**src/rtl/ysyx_24090012_axi_rd_xbar.sv**
```systemverilog
// ysyx_24090012_axi_rd_xbar
// One-master / two-slave AXI4-Lite read crossbar. Slave 0 is the CLINT, slave 1 is
// main memory. One read is in flight at a time; unmapped addresses are answered
// locally with DECERR, and a slave that stalls past TIMEOUT cycles gets a local SLVERR.
module ysyx_24090012_axi_rd_xbar #(
  parameter logic [31:0] S0_BASE = 32'h0200_0000,
  parameter logic [31:0] S0_MASK = 32'hFFFF_0000,
  parameter logic [31:0] S1_BASE = 32'h8000_0000,
  parameter logic [31:0] S1_MASK = 32'hF800_0000,
  parameter int unsigned TIMEOUT = 1023
) (
  input  logic        clk,
  input  logic        rst,
  // master (LSU) side
  input  logic        m_arvalid,
  output logic        m_arready,
  input  logic [31:0] m_araddr,
  output logic        m_rvalid,
  input  logic        m_rready,
  output logic [31:0] m_rdata,
  output logic [1:0]  m_rresp,
  // slave 0 (CLINT)
  output logic        s0_arvalid,
  input  logic        s0_arready,
  output logic [31:0] s0_araddr,
  input  logic        s0_rvalid,
  output logic        s0_rready,
  input  logic [31:0] s0_rdata,
  input  logic [1:0]  s0_rresp,
  // slave 1 (memory)
  output logic        s1_arvalid,
  input  logic        s1_arready,
  output logic [31:0] s1_araddr,
  input  logic        s1_rvalid,
  output logic        s1_rready,
  input  logic [31:0] s1_rdata,
  input  logic [1:0]  s1_rresp
);

  localparam logic [1:0] RESP_OKAY   = 2'b00;
  localparam logic [1:0] RESP_SLVERR = 2'b10;
  localparam logic [1:0] RESP_DECERR = 2'b11;

  // A TIMEOUT of zero turns the stall watchdog off entirely.
  localparam bit          TMO_EN   = (TIMEOUT != 32'd0);
  localparam logic [15:0] TMO_LAST = TMO_EN ? 16'(TIMEOUT - 32'd1) : 16'd0;

  typedef enum logic [1:0] {
    IDLE = 2'd0,
    SEND = 2'd1,
    WAIT = 2'd2,
    ERR  = 2'd3
  } state_t;

  // Address window decode helpers.
  function automatic logic hit_s0(input logic [31:0] addr);
    return (addr & S0_MASK) == S0_BASE;
  endfunction

  function automatic logic hit_s1(input logic [31:0] addr);
    return (addr & S1_MASK) == S1_BASE;
  endfunction

  state_t      state_r, state_s;
  logic [31:0] addr_r, addr_s;
  logic        sel_r, sel_s;
  logic [15:0] tmo_cnt_r, tmo_cnt_s;
  logic [1:0]  err_resp_r, err_resp_s;

  // Signals of whichever slave the current transaction targets.
  logic        sel_arready_s;
  logic        sel_rvalid_s;
  logic [31:0] sel_rdata_s;
  logic [1:0]  sel_rresp_s;
  logic        tmo_hit_s;

  // Both slaves see the latched address; only the selected one gets arvalid.
  assign s0_araddr = addr_r;
  assign s1_araddr = addr_r;

  assign sel_arready_s = sel_r ? s1_arready : s0_arready;
  assign sel_rvalid_s  = sel_r ? s1_rvalid  : s0_rvalid;
  assign sel_rdata_s   = sel_r ? s1_rdata   : s0_rdata;
  assign sel_rresp_s   = sel_r ? s1_rresp   : s0_rresp;
  assign tmo_hit_s     = TMO_EN && (tmo_cnt_r == TMO_LAST);

  // State and transaction registers; reset abandons any transfer in flight.
  always_ff @(posedge clk or posedge rst) begin
    if (rst) begin
      state_r    <= IDLE;
      addr_r     <= 32'd0;
      sel_r      <= 1'b0;
      tmo_cnt_r  <= 16'd0;
      err_resp_r <= RESP_OKAY;
    end else begin
      state_r    <= state_s;
      addr_r     <= addr_s;
      sel_r      <= sel_s;
      tmo_cnt_r  <= tmo_cnt_s;
      err_resp_r <= err_resp_s;
    end
  end

  // Next-state logic and all channel outputs, decoded from the current state.
  always_comb begin
    state_s    = state_r;
    addr_s     = addr_r;
    sel_s      = sel_r;
    tmo_cnt_s  = tmo_cnt_r;
    err_resp_s = err_resp_r;
    m_arready  = 1'b0;
    m_rvalid   = 1'b0;
    m_rdata    = 32'd0;
    m_rresp    = RESP_OKAY;
    s0_arvalid = 1'b0;
    s1_arvalid = 1'b0;
    s0_rready  = 1'b0;
    s1_rready  = 1'b0;

    case (state_r)
      IDLE: begin
        m_arready = 1'b1;
        if (m_arvalid) begin
          addr_s    = m_araddr;
          tmo_cnt_s = 16'd0;
          // CLINT is checked first so it wins if the windows ever overlap.
          if (hit_s0(m_araddr)) begin
            sel_s   = 1'b0;
            state_s = SEND;
          end else if (hit_s1(m_araddr)) begin
            sel_s   = 1'b1;
            state_s = SEND;
          end else begin
            err_resp_s = RESP_DECERR;
            state_s    = ERR;
          end
        end else begin
          state_s = IDLE;
        end
      end

      SEND: begin
        tmo_cnt_s  = tmo_cnt_r + 16'd1;
        s0_arvalid = ~sel_r;
        s1_arvalid = sel_r;
        // An address accepted on the last allowed cycle still proceeds.
        if (sel_arready_s) begin
          state_s = WAIT;
        end else if (tmo_hit_s) begin
          err_resp_s = RESP_SLVERR;
          state_s    = ERR;
        end else begin
          state_s = SEND;
        end
      end

      WAIT: begin
        tmo_cnt_s = tmo_cnt_r + 16'd1;
        m_rvalid  = sel_rvalid_s;
        if (sel_rvalid_s) begin
          m_rdata = sel_rdata_s;
          m_rresp = sel_rresp_s;
        end else begin
          m_rdata = 32'd0;
          m_rresp = RESP_OKAY;
        end
        // The CLINT drops its read state on rready alone, so rready is
        // only ever raised alongside the slave's own rvalid.
        s0_rready = ~sel_r & m_rready & s0_rvalid;
        s1_rready = sel_r & m_rready & s1_rvalid;
        if (sel_rvalid_s && m_rready) begin
          state_s = IDLE;
        end else if (tmo_hit_s) begin
          err_resp_s = RESP_SLVERR;
          state_s    = ERR;
        end else begin
          state_s = WAIT;
        end
      end

      ERR: begin
        m_rvalid = 1'b1;
        m_rdata  = 32'd0;
        m_rresp  = err_resp_r;
        if (m_rready) begin
          state_s = IDLE;
        end else begin
          state_s = ERR;
        end
      end

      default: begin
        state_s = IDLE;
      end
    endcase
  end

endmodule

```
**config.mk**
```make
export PLATFORM = asap7
export DESIGN_NAME = ysyx_24090012_axi_rd_xbar
export DESIGN_NICKNAME = d
export VERILOG_FILES = /design/src/rtl/ysyx_24090012_axi_rd_xbar.sv
export SDC_FILE = /design/constraint.sdc
export NUM_CORES = 1
export LEC_CHECK = 0
export BUFFER_PORTS_ARGS = -buffer_cell BUFx3_ASAP7_75t_R
export CAP_MARGIN = 40
export CORE_ASPECT_RATIO = 1.5
export CORE_MARGIN = 1
export CORE_UTILIZATION = 48
export CORNER = WC
export DETAILED_ROUTE_END_ITERATION = 8
export PLACE_DENSITY = 0.94
export SYNTH_ARGS = -nofsm -noshare
export SYNTH_HDL_FRONTEND = slang
export SYNTH_SLANG_ARGS = --single-unit
```
**constraint.sdc**
```tcl
# times in ps, capacitances in fF
create_clock -name clk -period 615 [get_ports clk]
set_input_delay 123 -clock clk [delete_from_list [all_inputs] [get_ports clk]]
set_output_delay 123 -clock clk [all_outputs]
set_load 5 [all_outputs]
```
**asap7_excerpts/config.mk**
```make
# Some lines of asap7/config.mk
# The design's config.mk overrides what is set with ?=.
export DONT_USE_CELLS          = *x1p*_ASAP7* *xp*_ASAP7*
export DONT_USE_CELLS          += SDF* ICG*
export PLACE_DENSITY ?= 0.60
export MIN_ROUTING_LAYER       ?= M2
export MIN_CLK_ROUTING_LAYER   ?= M4
export MAX_ROUTING_LAYER       ?= M7
```
**asap7_excerpts/tech.lef**
```lef
# Some lines of asap7/lef/asap7_tech_1x_201209.lef
LAYER M2
  TYPE ROUTING ;
  DIRECTION HORIZONTAL ;
  WIDTH 0.018 ;
  PITCH 0.045 0.036 ;
END M2
LAYER M3
  TYPE ROUTING ;
  DIRECTION VERTICAL ;
  PITCH 0.036 ;
  WIDTH 0.018 ;
END M3
LAYER M4
  TYPE ROUTING ;
  DIRECTION HORIZONTAL ;
  PITCH 0.048 ;
  WIDTH 0.024 ;
END M4
LAYER M5
  TYPE ROUTING ;
  DIRECTION VERTICAL ;
  PITCH 0.048 ;
  WIDTH 0.024 ;
END M5
LAYER M6
  TYPE ROUTING ;
  DIRECTION HORIZONTAL ;
  PITCH 0.064 ;
  WIDTH 0.032 ;
END M6
LAYER M7
  TYPE ROUTING ;
  DIRECTION VERTICAL ;
  PITCH 0.064 ;
  WIDTH 0.032 ;
  TYPE ROUTING ;
  DIRECTION VERTICAL ;
END M7
# Some lines of asap7/lef/asap7sc7p5t_28_R_1x_220121a.lef
SITE asap7sc7p5t
  CLASS CORE ;
  SIZE 0.054 BY 0.270 ;
END asap7sc7p5t
```
**asap7_excerpts/setRC.tcl**
```tcl
# Some lines of asap7/setRC.tcl
# kohm/um and fF/um, for estimates until the routed wires are extracted.
set_layer_rc -layer M2 -resistance 4.62311E-02 -capacitance 1.84542E-01
set_layer_rc -layer M3 -resistance 3.63251E-02 -capacitance 1.53955E-01
set_layer_rc -layer M4 -resistance 2.03083E-02 -capacitance 1.89434E-01
set_layer_rc -layer M5 -resistance 1.93005E-02 -capacitance 1.71593E-01
set_layer_rc -layer M6 -resistance 1.18619E-02 -capacitance 1.76146E-01
set_layer_rc -layer M7 -resistance 1.25311E-02 -capacitance 1.47030E-01
set_wire_rc -signal -resistance 3.23151E-02 -capacitance 1.73323E-01
set_wire_rc -clock -resistance 5.13971E-02 -capacitance 1.44549E-01
```
**asap7_excerpts/cells.lib**
```liberty
/* An excerpt, not the whole library; the values are those that the flow read. Cells: for some kinds
   of gate, the type with the most instances after synthesis. It also covers part of the worst setup
   path after layout. Some of that path's arcs have their delay table, in full. Units and nominal
   conditions, the same in each file, are given once. Everything else is left out. */
/* asap7/lib/NLDM/asap7sc7p5t_AO_RVT_SS_nldm_211120.lib.gz */
library (asap7sc7p5t_AO_RVT_SS_nldm_211120) {
  delay_model : table_lookup;
  capacitive_load_unit (1,ff);
  leakage_power_unit : "1pW";
  time_unit : "1ps";
  voltage_unit : "1V";
  nom_temperature : 100;
  nom_voltage : 0.63;
  operating_conditions (PVT_0P63V_100C) {
    process : 1;
    temperature : 100;
    voltage : 0.63;
  }
  lu_table_template (delay_template_7x7_x1) {
    variable_1 : input_net_transition;
    variable_2 : total_output_net_capacitance;
  }
  cell (AO21x1_ASAP7_75t_R) {
    area : 0.08748;
    leakage_power () {
      value : 1595.57;
    }
    pin (Y) {
      direction : output;
      function : "(A1 * A2) + (B)";
      max_capacitance : 46.08;
      timing () {
        related_pin : "A1";
        timing_sense : positive_unate;
        timing_type : combinational;
        cell_rise (delay_template_7x7_x1) {
          index_1 ("5, 10, 20, 40, 80, 160, 320");
          index_2 ("0.72, 1.44, 2.88, 5.76, 11.52, 23.04, 46.08");
          values ( \
            "24.5304, 29.7503, 39.3674, 57.954, 94.8345, 168.413, 315.498", \
            "25.7857, 31.0087, 40.6244, 59.2217, 96.1066, 169.678, 316.783", \
            "28.2136, 33.4025, 43.0214, 61.6233, 98.5143, 172.119, 319.191", \
            "32.5675, 37.8214, 47.4855, 66.1337, 103.036, 176.653, 323.738", \
            "39.0299, 44.3527, 54.1674, 73.0159, 109.924, 183.499, 330.598", \
            "48.1095, 53.6806, 63.6344, 82.4647, 119.665, 193.247, 340.393", \
            "60.5537, 66.573, 76.9538, 95.9927, 133.193, 206.819, 354.409" \
          );
        }
      }
    }
    pin (A1) {
      direction : input;
      capacitance : 0.514506;
    }
    pin (A2) {
      direction : input;
      capacitance : 0.528252;
    }
    pin (B) {
      direction : input;
      capacitance : 0.529141;
    }
  }
}
/* asap7/lib/NLDM/asap7sc7p5t_INVBUF_RVT_SS_nldm_220122.lib.gz */
library (asap7sc7p5t_INVBUF_RVT_SS_nldm_211120) {
  lu_table_template (delay_template_7x7_x1) {
    variable_1 : input_net_transition;
    variable_2 : total_output_net_capacitance;
  }
  cell (BUFx2_ASAP7_75t_R) {
    area : 0.0729;
    leakage_power () {
      value : 1885.9;
    }
    pin (Y) {
      direction : output;
      function : "A";
      max_capacitance : 92.16;
      timing () {
        related_pin : "A";
        timing_sense : positive_unate;
        timing_type : combinational;
        cell_rise (delay_template_7x7_x1) {
          index_1 ("5, 10, 20, 40, 80, 160, 320");
          index_2 ("1.44, 2.88, 5.76, 11.52, 23.04, 46.08, 92.16");
          values ( \
            "24.4071, 29.7048, 39.3654, 58.0474, 95.0163, 168.819, 316.285", \
            "26.3042, 31.6256, 41.1868, 59.9505, 96.839, 170.67, 318.201", \
            "29.897, 35.1704, 44.8399, 63.53, 100.531, 174.337, 321.807", \
            "36.702, 41.9959, 51.6744, 70.2806, 107.291, 181.112, 328.579", \
            "46.8935, 52.3365, 62.1418, 80.8792, 117.768, 191.583, 339.081", \
            "60.9308, 66.7068, 76.5867, 95.437, 132.318, 205.994, 353.48", \
            "79.8397, 86.3696, 96.8407, 115.442, 152.355, 226.391, 373.977" \
          );
        }
      }
    }
    pin (A) {
      direction : input;
      capacitance : 0.5065;
    }
  }
  cell (INVx1_ASAP7_75t_R) {
    area : 0.04374;
    leakage_power () {
      value : 707.158;
    }
    pin (Y) {
      direction : output;
      function : "!A";
      max_capacitance : 46.08;
    }
    pin (A) {
      direction : input;
      capacitance : 0.578766;
    }
  }
}
/* asap7/lib/NLDM/asap7sc7p5t_OA_RVT_SS_nldm_211120.lib.gz */
library (asap7sc7p5t_OA_RVT_SS_nldm_211120) {
  cell (OA21x2_ASAP7_75t_R) {
    area : 0.10206;
    leakage_power () {
      value : 2495.68;
    }
    pin (Y) {
      direction : output;
      function : "(A1 * B) + (A2 * B)";
      max_capacitance : 92.16;
    }
    pin (A1) {
      direction : input;
      capacitance : 0.513005;
    }
    pin (A2) {
      direction : input;
      capacitance : 0.542924;
    }
    pin (B) {
      direction : input;
      capacitance : 0.531608;
    }
  }
}
/* asap7/lib/NLDM/asap7sc7p5t_SEQ_RVT_SS_nldm_220123.lib */
library (asap7sc7p5t_SEQ_RVT_SS_nldm_220123) {
  cell (DFFASRHQNx1_ASAP7_75t_R) {
    area : 0.37908;
    leakage_power () {
      value : 4004.39;
    }
    pin (QN) {
      direction : output;
      function : "IQN";
      max_capacitance : 46.08;
    }
    pin (CLK) {
      direction : input;
      capacitance : 0.433982;
    }
    pin (D) {
      direction : input;
      capacitance : 0.527811;
    }
    pin (RESETN) {
      direction : input;
      capacitance : 0.704025;
    }
    pin (SETN) {
      direction : input;
      capacitance : 1.02641;
    }
    ff (IQN,IQNN) {
      clear : "!SETN";
      clocked_on : "CLK";
      next_state : "!D";
      preset : "!RESETN";
    }
  }
}
/* asap7/lib/NLDM/asap7sc7p5t_SIMPLE_RVT_SS_nldm_211120.lib.gz */
library (asap7sc7p5t_SIMPLE_RVT_SS_nldm_211120) {
  lu_table_template (delay_template_7x7_x1) {
    variable_1 : input_net_transition;
    variable_2 : total_output_net_capacitance;
  }
  cell (AND3x1_ASAP7_75t_R) {
    area : 0.08748;
    pin (Y) {
      direction : output;
      function : "(A * B * C)";
      max_capacitance : 46.08;
      timing () {
        related_pin : "C";
        timing_sense : positive_unate;
        timing_type : combinational;
        cell_rise (delay_template_7x7_x1) {
          index_1 ("5, 10, 20, 40, 80, 160, 320");
          index_2 ("0.72, 1.44, 2.88, 5.76, 11.52, 23.04, 46.08");
          values ( \
            "34.1671, 40.0659, 50.325, 69.287, 106.292, 179.949, 327.05", \
            "35.3801, 41.2775, 51.5243, 70.4893, 107.495, 181.143, 328.236", \
            "37.4584, 43.3285, 53.571, 72.5493, 109.565, 183.218, 330.315", \
            "41.2338, 47.1267, 57.3482, 76.3289, 113.352, 187.009, 334.128", \
            "47.3412, 53.3992, 63.8947, 83.0765, 120.132, 193.68, 340.797", \
            "56.6691, 63.0106, 73.7099, 93.0475, 130.483, 204.179, 351.303", \
            "70.0145, 76.8904, 88.2058, 107.824, 145.312, 219.354, 366.719" \
          );
        }
      }
    }
    pin (A) {
      direction : input;
      capacitance : 0.548668;
    }
    pin (B) {
      direction : input;
      capacitance : 0.511133;
    }
    pin (C) {
      direction : input;
      capacitance : 0.510343;
    }
  }
}
```
### Word level (Yosys, flattened, before mapping)

Cells that the tools add are included.

| cells by class | value |
|---|---|
| equal/unequal tests | 11 |
| reduce and logical (&&, ||, !) cells | 10 |
| $add $sub $neg | 1 |
| muxes and demuxes | 34 |
| bitwise gates (word level) | 5 |

Operator list:

| kind | count |
|---|---|
| 32-bit two-way mux | 3 |
| 16-bit by 10-bit equality test with 1-bit output (second input constant) | 2 |
| 16-bit case mux with 2 select lines | 1 |
| 2-bit two-way mux | 15 |
| 16-bit by 1-bit adder with 16-bit output (second input constant) | 1 |
| 16-bit two-way mux | 1 |
| 1-bit two-way mux | 10 |
| 2-bit != test (second input constant) | 5 |
| 2-bit case mux with 4 select lines | 1 |
| 2-bit case mux with 3 select lines | 1 |
| 6-bit AND reduction | 1 |
| 5-bit equality test (second input constant) | 1 |
| 1-bit bitwise AND | 4 |
| 2-bit equality test (second input constant) | 2 |
| 2-bit case mux with 2 select lines | 1 |
| 2-bit AND reduction | 2 |
| 2-bit nonzero test | 2 |
| 3-bit AND reduction | 1 |
| 3-bit nonzero test | 1 |
| 2-bit by 1-bit equality test with 1-bit output (second input constant) | 1 |
| 2-bit zero test | 1 |
| 1-bit case mux with 2 select lines | 1 |
| 2-bit OR reduction | 1 |
| 1-bit logical AND | 1 |
| 1-bit NOT | 1 |

| word-level totals | value |
|---|---|
| input bits | 108 |
| word-level logic and storage cells | 66 |
| bits in registers | 53 |
| output and inout bits | 104 |

### Logic depth before layout (Yosys ltp)

| depth | value |
|---|---|
| word-level depth | 5 |
| depth in mapped cells | 7 |

### Worst setup path before layout

Ideal clock, no wire load.

| timing path | value |
|---|---|
| kind | register -> output |
| from | register sel_r |
| to | output port m_rdata[24] |
| path buffers | 3 |
| slack | 142.8 ps |
| stages on the path, launching flop included | 7 |
| arrival time | 349.2 ps |
| data required time | 492.0 ps |
| cell sequence | DFFASRHQNx1 > BUFx2 > INVx1 > BUFx2 > BUFx2 > AO21x1 > AND3x1 |

| between the ends | value |
|---|---|
| word-level cells in the longest chain between the ends | 3 |
| elaborated cells on any way between the ends | 4 |

RTL lines:

| item | line | text |
|---|---|---|
| start: declaration | 66 | `logic sel_r, sel_s;` |
| start signal: assignment | 98 | `sel_r <= sel_s;` |
| 32-bit two-way mux / 1-bit two-way mux (equally long branches) | 83, 82 |  |
| 32-bit two-way mux (*) | 160 | `if (sel_rvalid_s) begin` |
| 32-bit two-way mux (*) | 120 | `case (state_r)` |
| end: declaration | 20 | `output logic [31:0] m_rdata,` |

Mark *: on every way between the ends. The rest lies on a longest branch, timed or not.

### Final worst setup path

| timing path | value |
|---|---|
| from | register sel_r |
| to | output port m_rdata[18] |

Same word-level chain as after synthesis.

### Cells and area after synthesis, for the excerpt's cell types

Cells by type:

| cell type | count | area (um^2) |
|---|---|---|
| BUFx2 | 61 | 4.447 |
| DFFASRHQNx1 | 53 | 20.091 |
| INVx1 | 53 | 2.318 |
| AO21x1 | 48 | 4.199 |
| OA21x2 | 43 | 4.389 |
| AND3x1 | 37 | 3.237 |
| other types (24) | 144 | 14.055 |
| total | 439 | 52.736 |

### Slew, load and delay along the final worst setup path

Extracted parasitics: loads include the wires, and delays are computed at the effective capacitance, not at the whole load.

| start of the path | value |
|---|---|
| kind | register -> output |
| clock arrival at the launching flip-flop | 86.2 ps |

Arcs:

| cell type | arc | edges | input wire delay (ps) | input slew (ps) | output load (fF) | cell delay (ps) | output arrival (ps) |
|---|---|---|---|---|---|---|---|
| DFFASRHQNx1 | CLK -> QN | rise -> fall | 0.0 | 45.8 | 2.80 | 117.0 | 203.2 |
| INVx2 | A -> Y | fall -> rise | 0.2 | 59.5 | 1.15 | 20.4 | 223.8 |
| BUFx2 | A -> Y | rise -> rise | 0.1 | 24.0 | 24.46 | 104.5 | 328.3 |
| AO21x1 | A1 -> Y | rise -> rise | 3.3 | 189.4 | 1.22 | 54.2 | 385.8 |
| AND3x1 | C -> Y | rise -> rise | 0.2 | 27.7 | 0.98 | 41.0 | 427.0 |
| BUFx3 | A -> Y | rise -> rise | 0.1 | 26.8 | 5.16 | 38.3 | 465.4 |

| at the end point | value |
|---|---|
| arrival time | 465.8 ps |
| data required time | 492.0 ps |
| slack | 26.2 ps |

==> flow_summary_export.csv <==
group,metric,value,unit
sta,worst_pin_slew,197,ps
logic_synthesis,yosysWarnings,1,
sta,final-hold-violation-count,0,
job,drv_cap,0,
clocking,numCtsBuffers,5,
logic_synthesis,ys_ff_latch,53,
drt,wl,1420,µm
setup_path,worstReg2RegStart,"tmo_cnt_r[2]$_DFFE_PP0P_",
global_routing,track_usage,10.8,%
setup_path,r2r-end,"state_r[1]$_DFF_PP0_",
setup_path,critPathKind,"reg2out",
worst_hold_path,hold_start,"m_araddr[28]",
sta,maxSlewViolCount,0,
setup_path,slowest_delay,117,ps
floorplanning,initial_utilization,48.7,%
place,portBuffers,211,
place,dp_hpwl,1180,µm
place,placedCellCount,743,
logic_synthesis,syn_avg_cell_area,0.120,µm²
floorplanning,fp.dieH,14.8,µm
power_and_ir_drop,powerDensity,8540,nW/µm²
global_routing,grt_pass1_wl,2210,µm
logic_synthesis,netlist_area,52.7,µm²
logic_synthesis,synth.top_cell.area_share,38.1,%
setup_path,worstRegToRegCells,5,
global_routing,grt_pass1_vias,4463,
clocking,cts.root.buffer_cell,"BUFx4",
sta,fmax,1700,MHz
clocking,cts_tree,"built",
floorplanning,io_pins,212,
setup_path,worstSetupStartpointType,"register",
logic_synthesis,synthTopCellsByCount,"BUFx2, DFFASRHQNx1, INVx1",
layout,final_nets,764,
clocking,path_clk_slew,46,ps
drt,vias,4682,
layout,stdcell_area,73.4,µm²
sta,tns,0,ps
power_and_ir_drop,comb_power_share,69.8,%
clocking,hold_buffers,0,
logic_synthesis,netlist_instances,439,
worst_hold_path,holdPathStages,2,
place,place_ws,101,ps
power_and_ir_drop,pwr-share-clk,7.7,%
power_and_ir_drop,switching_share,47.5,%
setup_path,cp_slowest_cell,"DFFASRHQNx1",
layout,antenna_cells,0,
logic_synthesis,dominantRegCellSynth,"DFFASRHQNx1",
setup_path,path_max_fanout,38,
sta,skew,7.25,ps
drt,ant_nets,0,
place,placedInstanceArea,72.3,µm²
layout,drive_above_1_share,50.2,%
layout,fin_cells,751,
place,place.gp.congestion,0.562,
worst_hold_path,whs_endpoint,"s0_araddr[28]$_DFFE_PP0P_",
floorplanning,fp.dieW,10.6,µm
logic_synthesis,synth.most_common_cell,"BUFx2",
clocking,clock_latency,87,ps
sta,slew_headroom,38.5,%
logic_synthesis,ys_seq_area_share,38.1,%
drt,wl_per_cell,1.89,µm
setup_path,cp-end-kind,"primary output",
logic_synthesis,synth_top_cell_by_area,"DFFASRHQNx1",
setup_path,crit_arrival,466,ps
sta,setup_slack,26.2,ps
drt,drc_errors,0,
setup_path,r2r_setup_slack,127,ps
sta,rsz0062_at_grt,"no",
clocking,clock_path_buffers,2,
power_and_ir_drop,vdd_ir_drop_max,2170,µV
sta,fin_crit_sh,95.7,%
floorplanning,num_rows,47,
power_and_ir_drop,p_leak,854,nW
power_and_ir_drop,p_sw,298,µW
floorplanning,core_area,108,µm²
layout,area_growth,39.2,%
logic_synthesis,ys_async_sr_fraction,100,%
power_and_ir_drop,power_frac_seq,22.6,%
logic_synthesis,yosysUniqueCellTypes,30,
drt,first_pass_iters,4,
clocking,h-tree-depth,2,
setup_path,path_cells,"INVx2 -> BUFx2 -> AO21x1 -> AND3x1 -> BUFx3",
setup_path,cp_data_required_time,492,ps
sta,fin_crit,589,ps
global_routing,grt_max_degree,39,
drt,drtIter0Drc,133,
run_status,status,"finished clean",
logic_synthesis,synth_area_leaders,"DFFASRHQNx1, BUFx2, OA21x2",
power_and_ir_drop,power.internal,328,µW
global_routing,overflow,0,
clocking,cts_sinks,53,
drt,post_drt_via_cell_ratio,6.23,
sta,setup_violations,0,
floorplanning,dieArea,157,µm²
worst_hold_path,hold_class,"in2reg",
metal layers:
metal | vias to the layer above | global-route usage [%] | routed length (µm)
M1 | 1792 | - | -
M2 | 2466 | 21.7 | 431
M3 | 355 | 22.5 | 693
M4 | 69 | 4.67 | 230
M5 | 0 | 3.49 | 63
M6 | 0 | 0 | 0
M7 | - | 0 | 0
worst max path at each step:
stage,from,to,slack [ps],depth (start not counted)
finish,sel_r$_DFFE_PP0P_,m_rdata[18],26,5
global route,sel_r$_DFFE_PP0P_,m_rdata[22],4,5
CTS,state_r[1]$_DFF_PP0_,m_rdata[17],2,5
detailed placement,s0_rvalid,m_rdata[24],101,6
global placement,s0_rvalid,m_rdata[14],111,6
floorplan,sel_r$_DFFE_PP0P_,m_rdata[24],143,6
critical path, delay by kind of cell (launching register included):
| family | cells | cell delay (ps) |
|---|---|---|
| flip-flops | 1 | 117 |
| AO/OA/AOI/OAI | 1 | 54 |
| buffers and inverters | 3 | 163 |
| AND/OR/NAND/NOR | 1 | 41 |
final cells by class:
class | count | area, µm²
clock buffer | 7 | 0.919
clock inverter | 1 | 0.0875
fill | 565 | 34.9
inverter | 53 | 2.35
multi-input combinational | 269 | 25.7
sequential | 53 | 20.1
tap | 94 | 2.74
tie | 53 | 2.32
timing repair buffer | 221 | 19.2
flip-flops by register name, indices dropped and copies added, names as in the netlist:
register and flops:
s0_araddr 32, state_r 2, tmo_cnt_r 16, sel_r 1
err_resp_r 2
cell families after synthesis:
| kind of cell | share of synthesized area [%] |
|---|---|
| simple gates | 25.6 |
| compound gates | 22.3 |
| buf+inv | 13.3 |
| flops | 38.1 |
| xor+xnor | 0.608 |
| other cells | 0.0829 |
timing repair:
action	4_1_cts	5_1_grt
setup buffers	0	0
setup endpoints to repair	0	7
resized for setup	0	1
layout by cell type (no fill, tap or decap), types with 7 or more instances in the layout:
cell | netlist | final
OA21x2 | 43 | 43
BUFx2 | 61 | 7
OR3x1 | 10 | 10
BUFx3 | 1 | 214
DFFASRHQNx1 | 53 | 53
OAI21x1 | 11 | 11
OR4x1 | 8 | 8
TIEHIx1 | 1 | 53
NAND2x1 | 40 | 40
OR2x2 | 8 | 8
AND3x1 | 37 | 37
INVx1 | 53 | 51
AO21x1 | 48 | 48
AND2x2 | 40 | 39
power groups by stage:
stage / sequential [mW] / clock, mW / combinational [mW]
floorplan: 0.139 / 0 / 0.356
global placement: 0.142 / 0 / 0.430
detailed placement: 0.143 / 0 / 0.437
CTS: 0.141 / 0.0484 / 0.438
global route: 0.143 / 0.0510 / 0.454
finish: 0.141 / 0.0480 / 0.437
stage by stage:
stage	utilization [%]	total power [mW]	hold WS [ps]
final	67.8	0.627	62.1
after floorplan	-	0.495	86.4
after detailed placement	66.8	0.580	93.4
after global placement	66.8	0.572	91.2
after CTS	67.7	0.627	60.3
after global routing	67.8	0.648	55.7
Power figures use the tool's default switching activity.
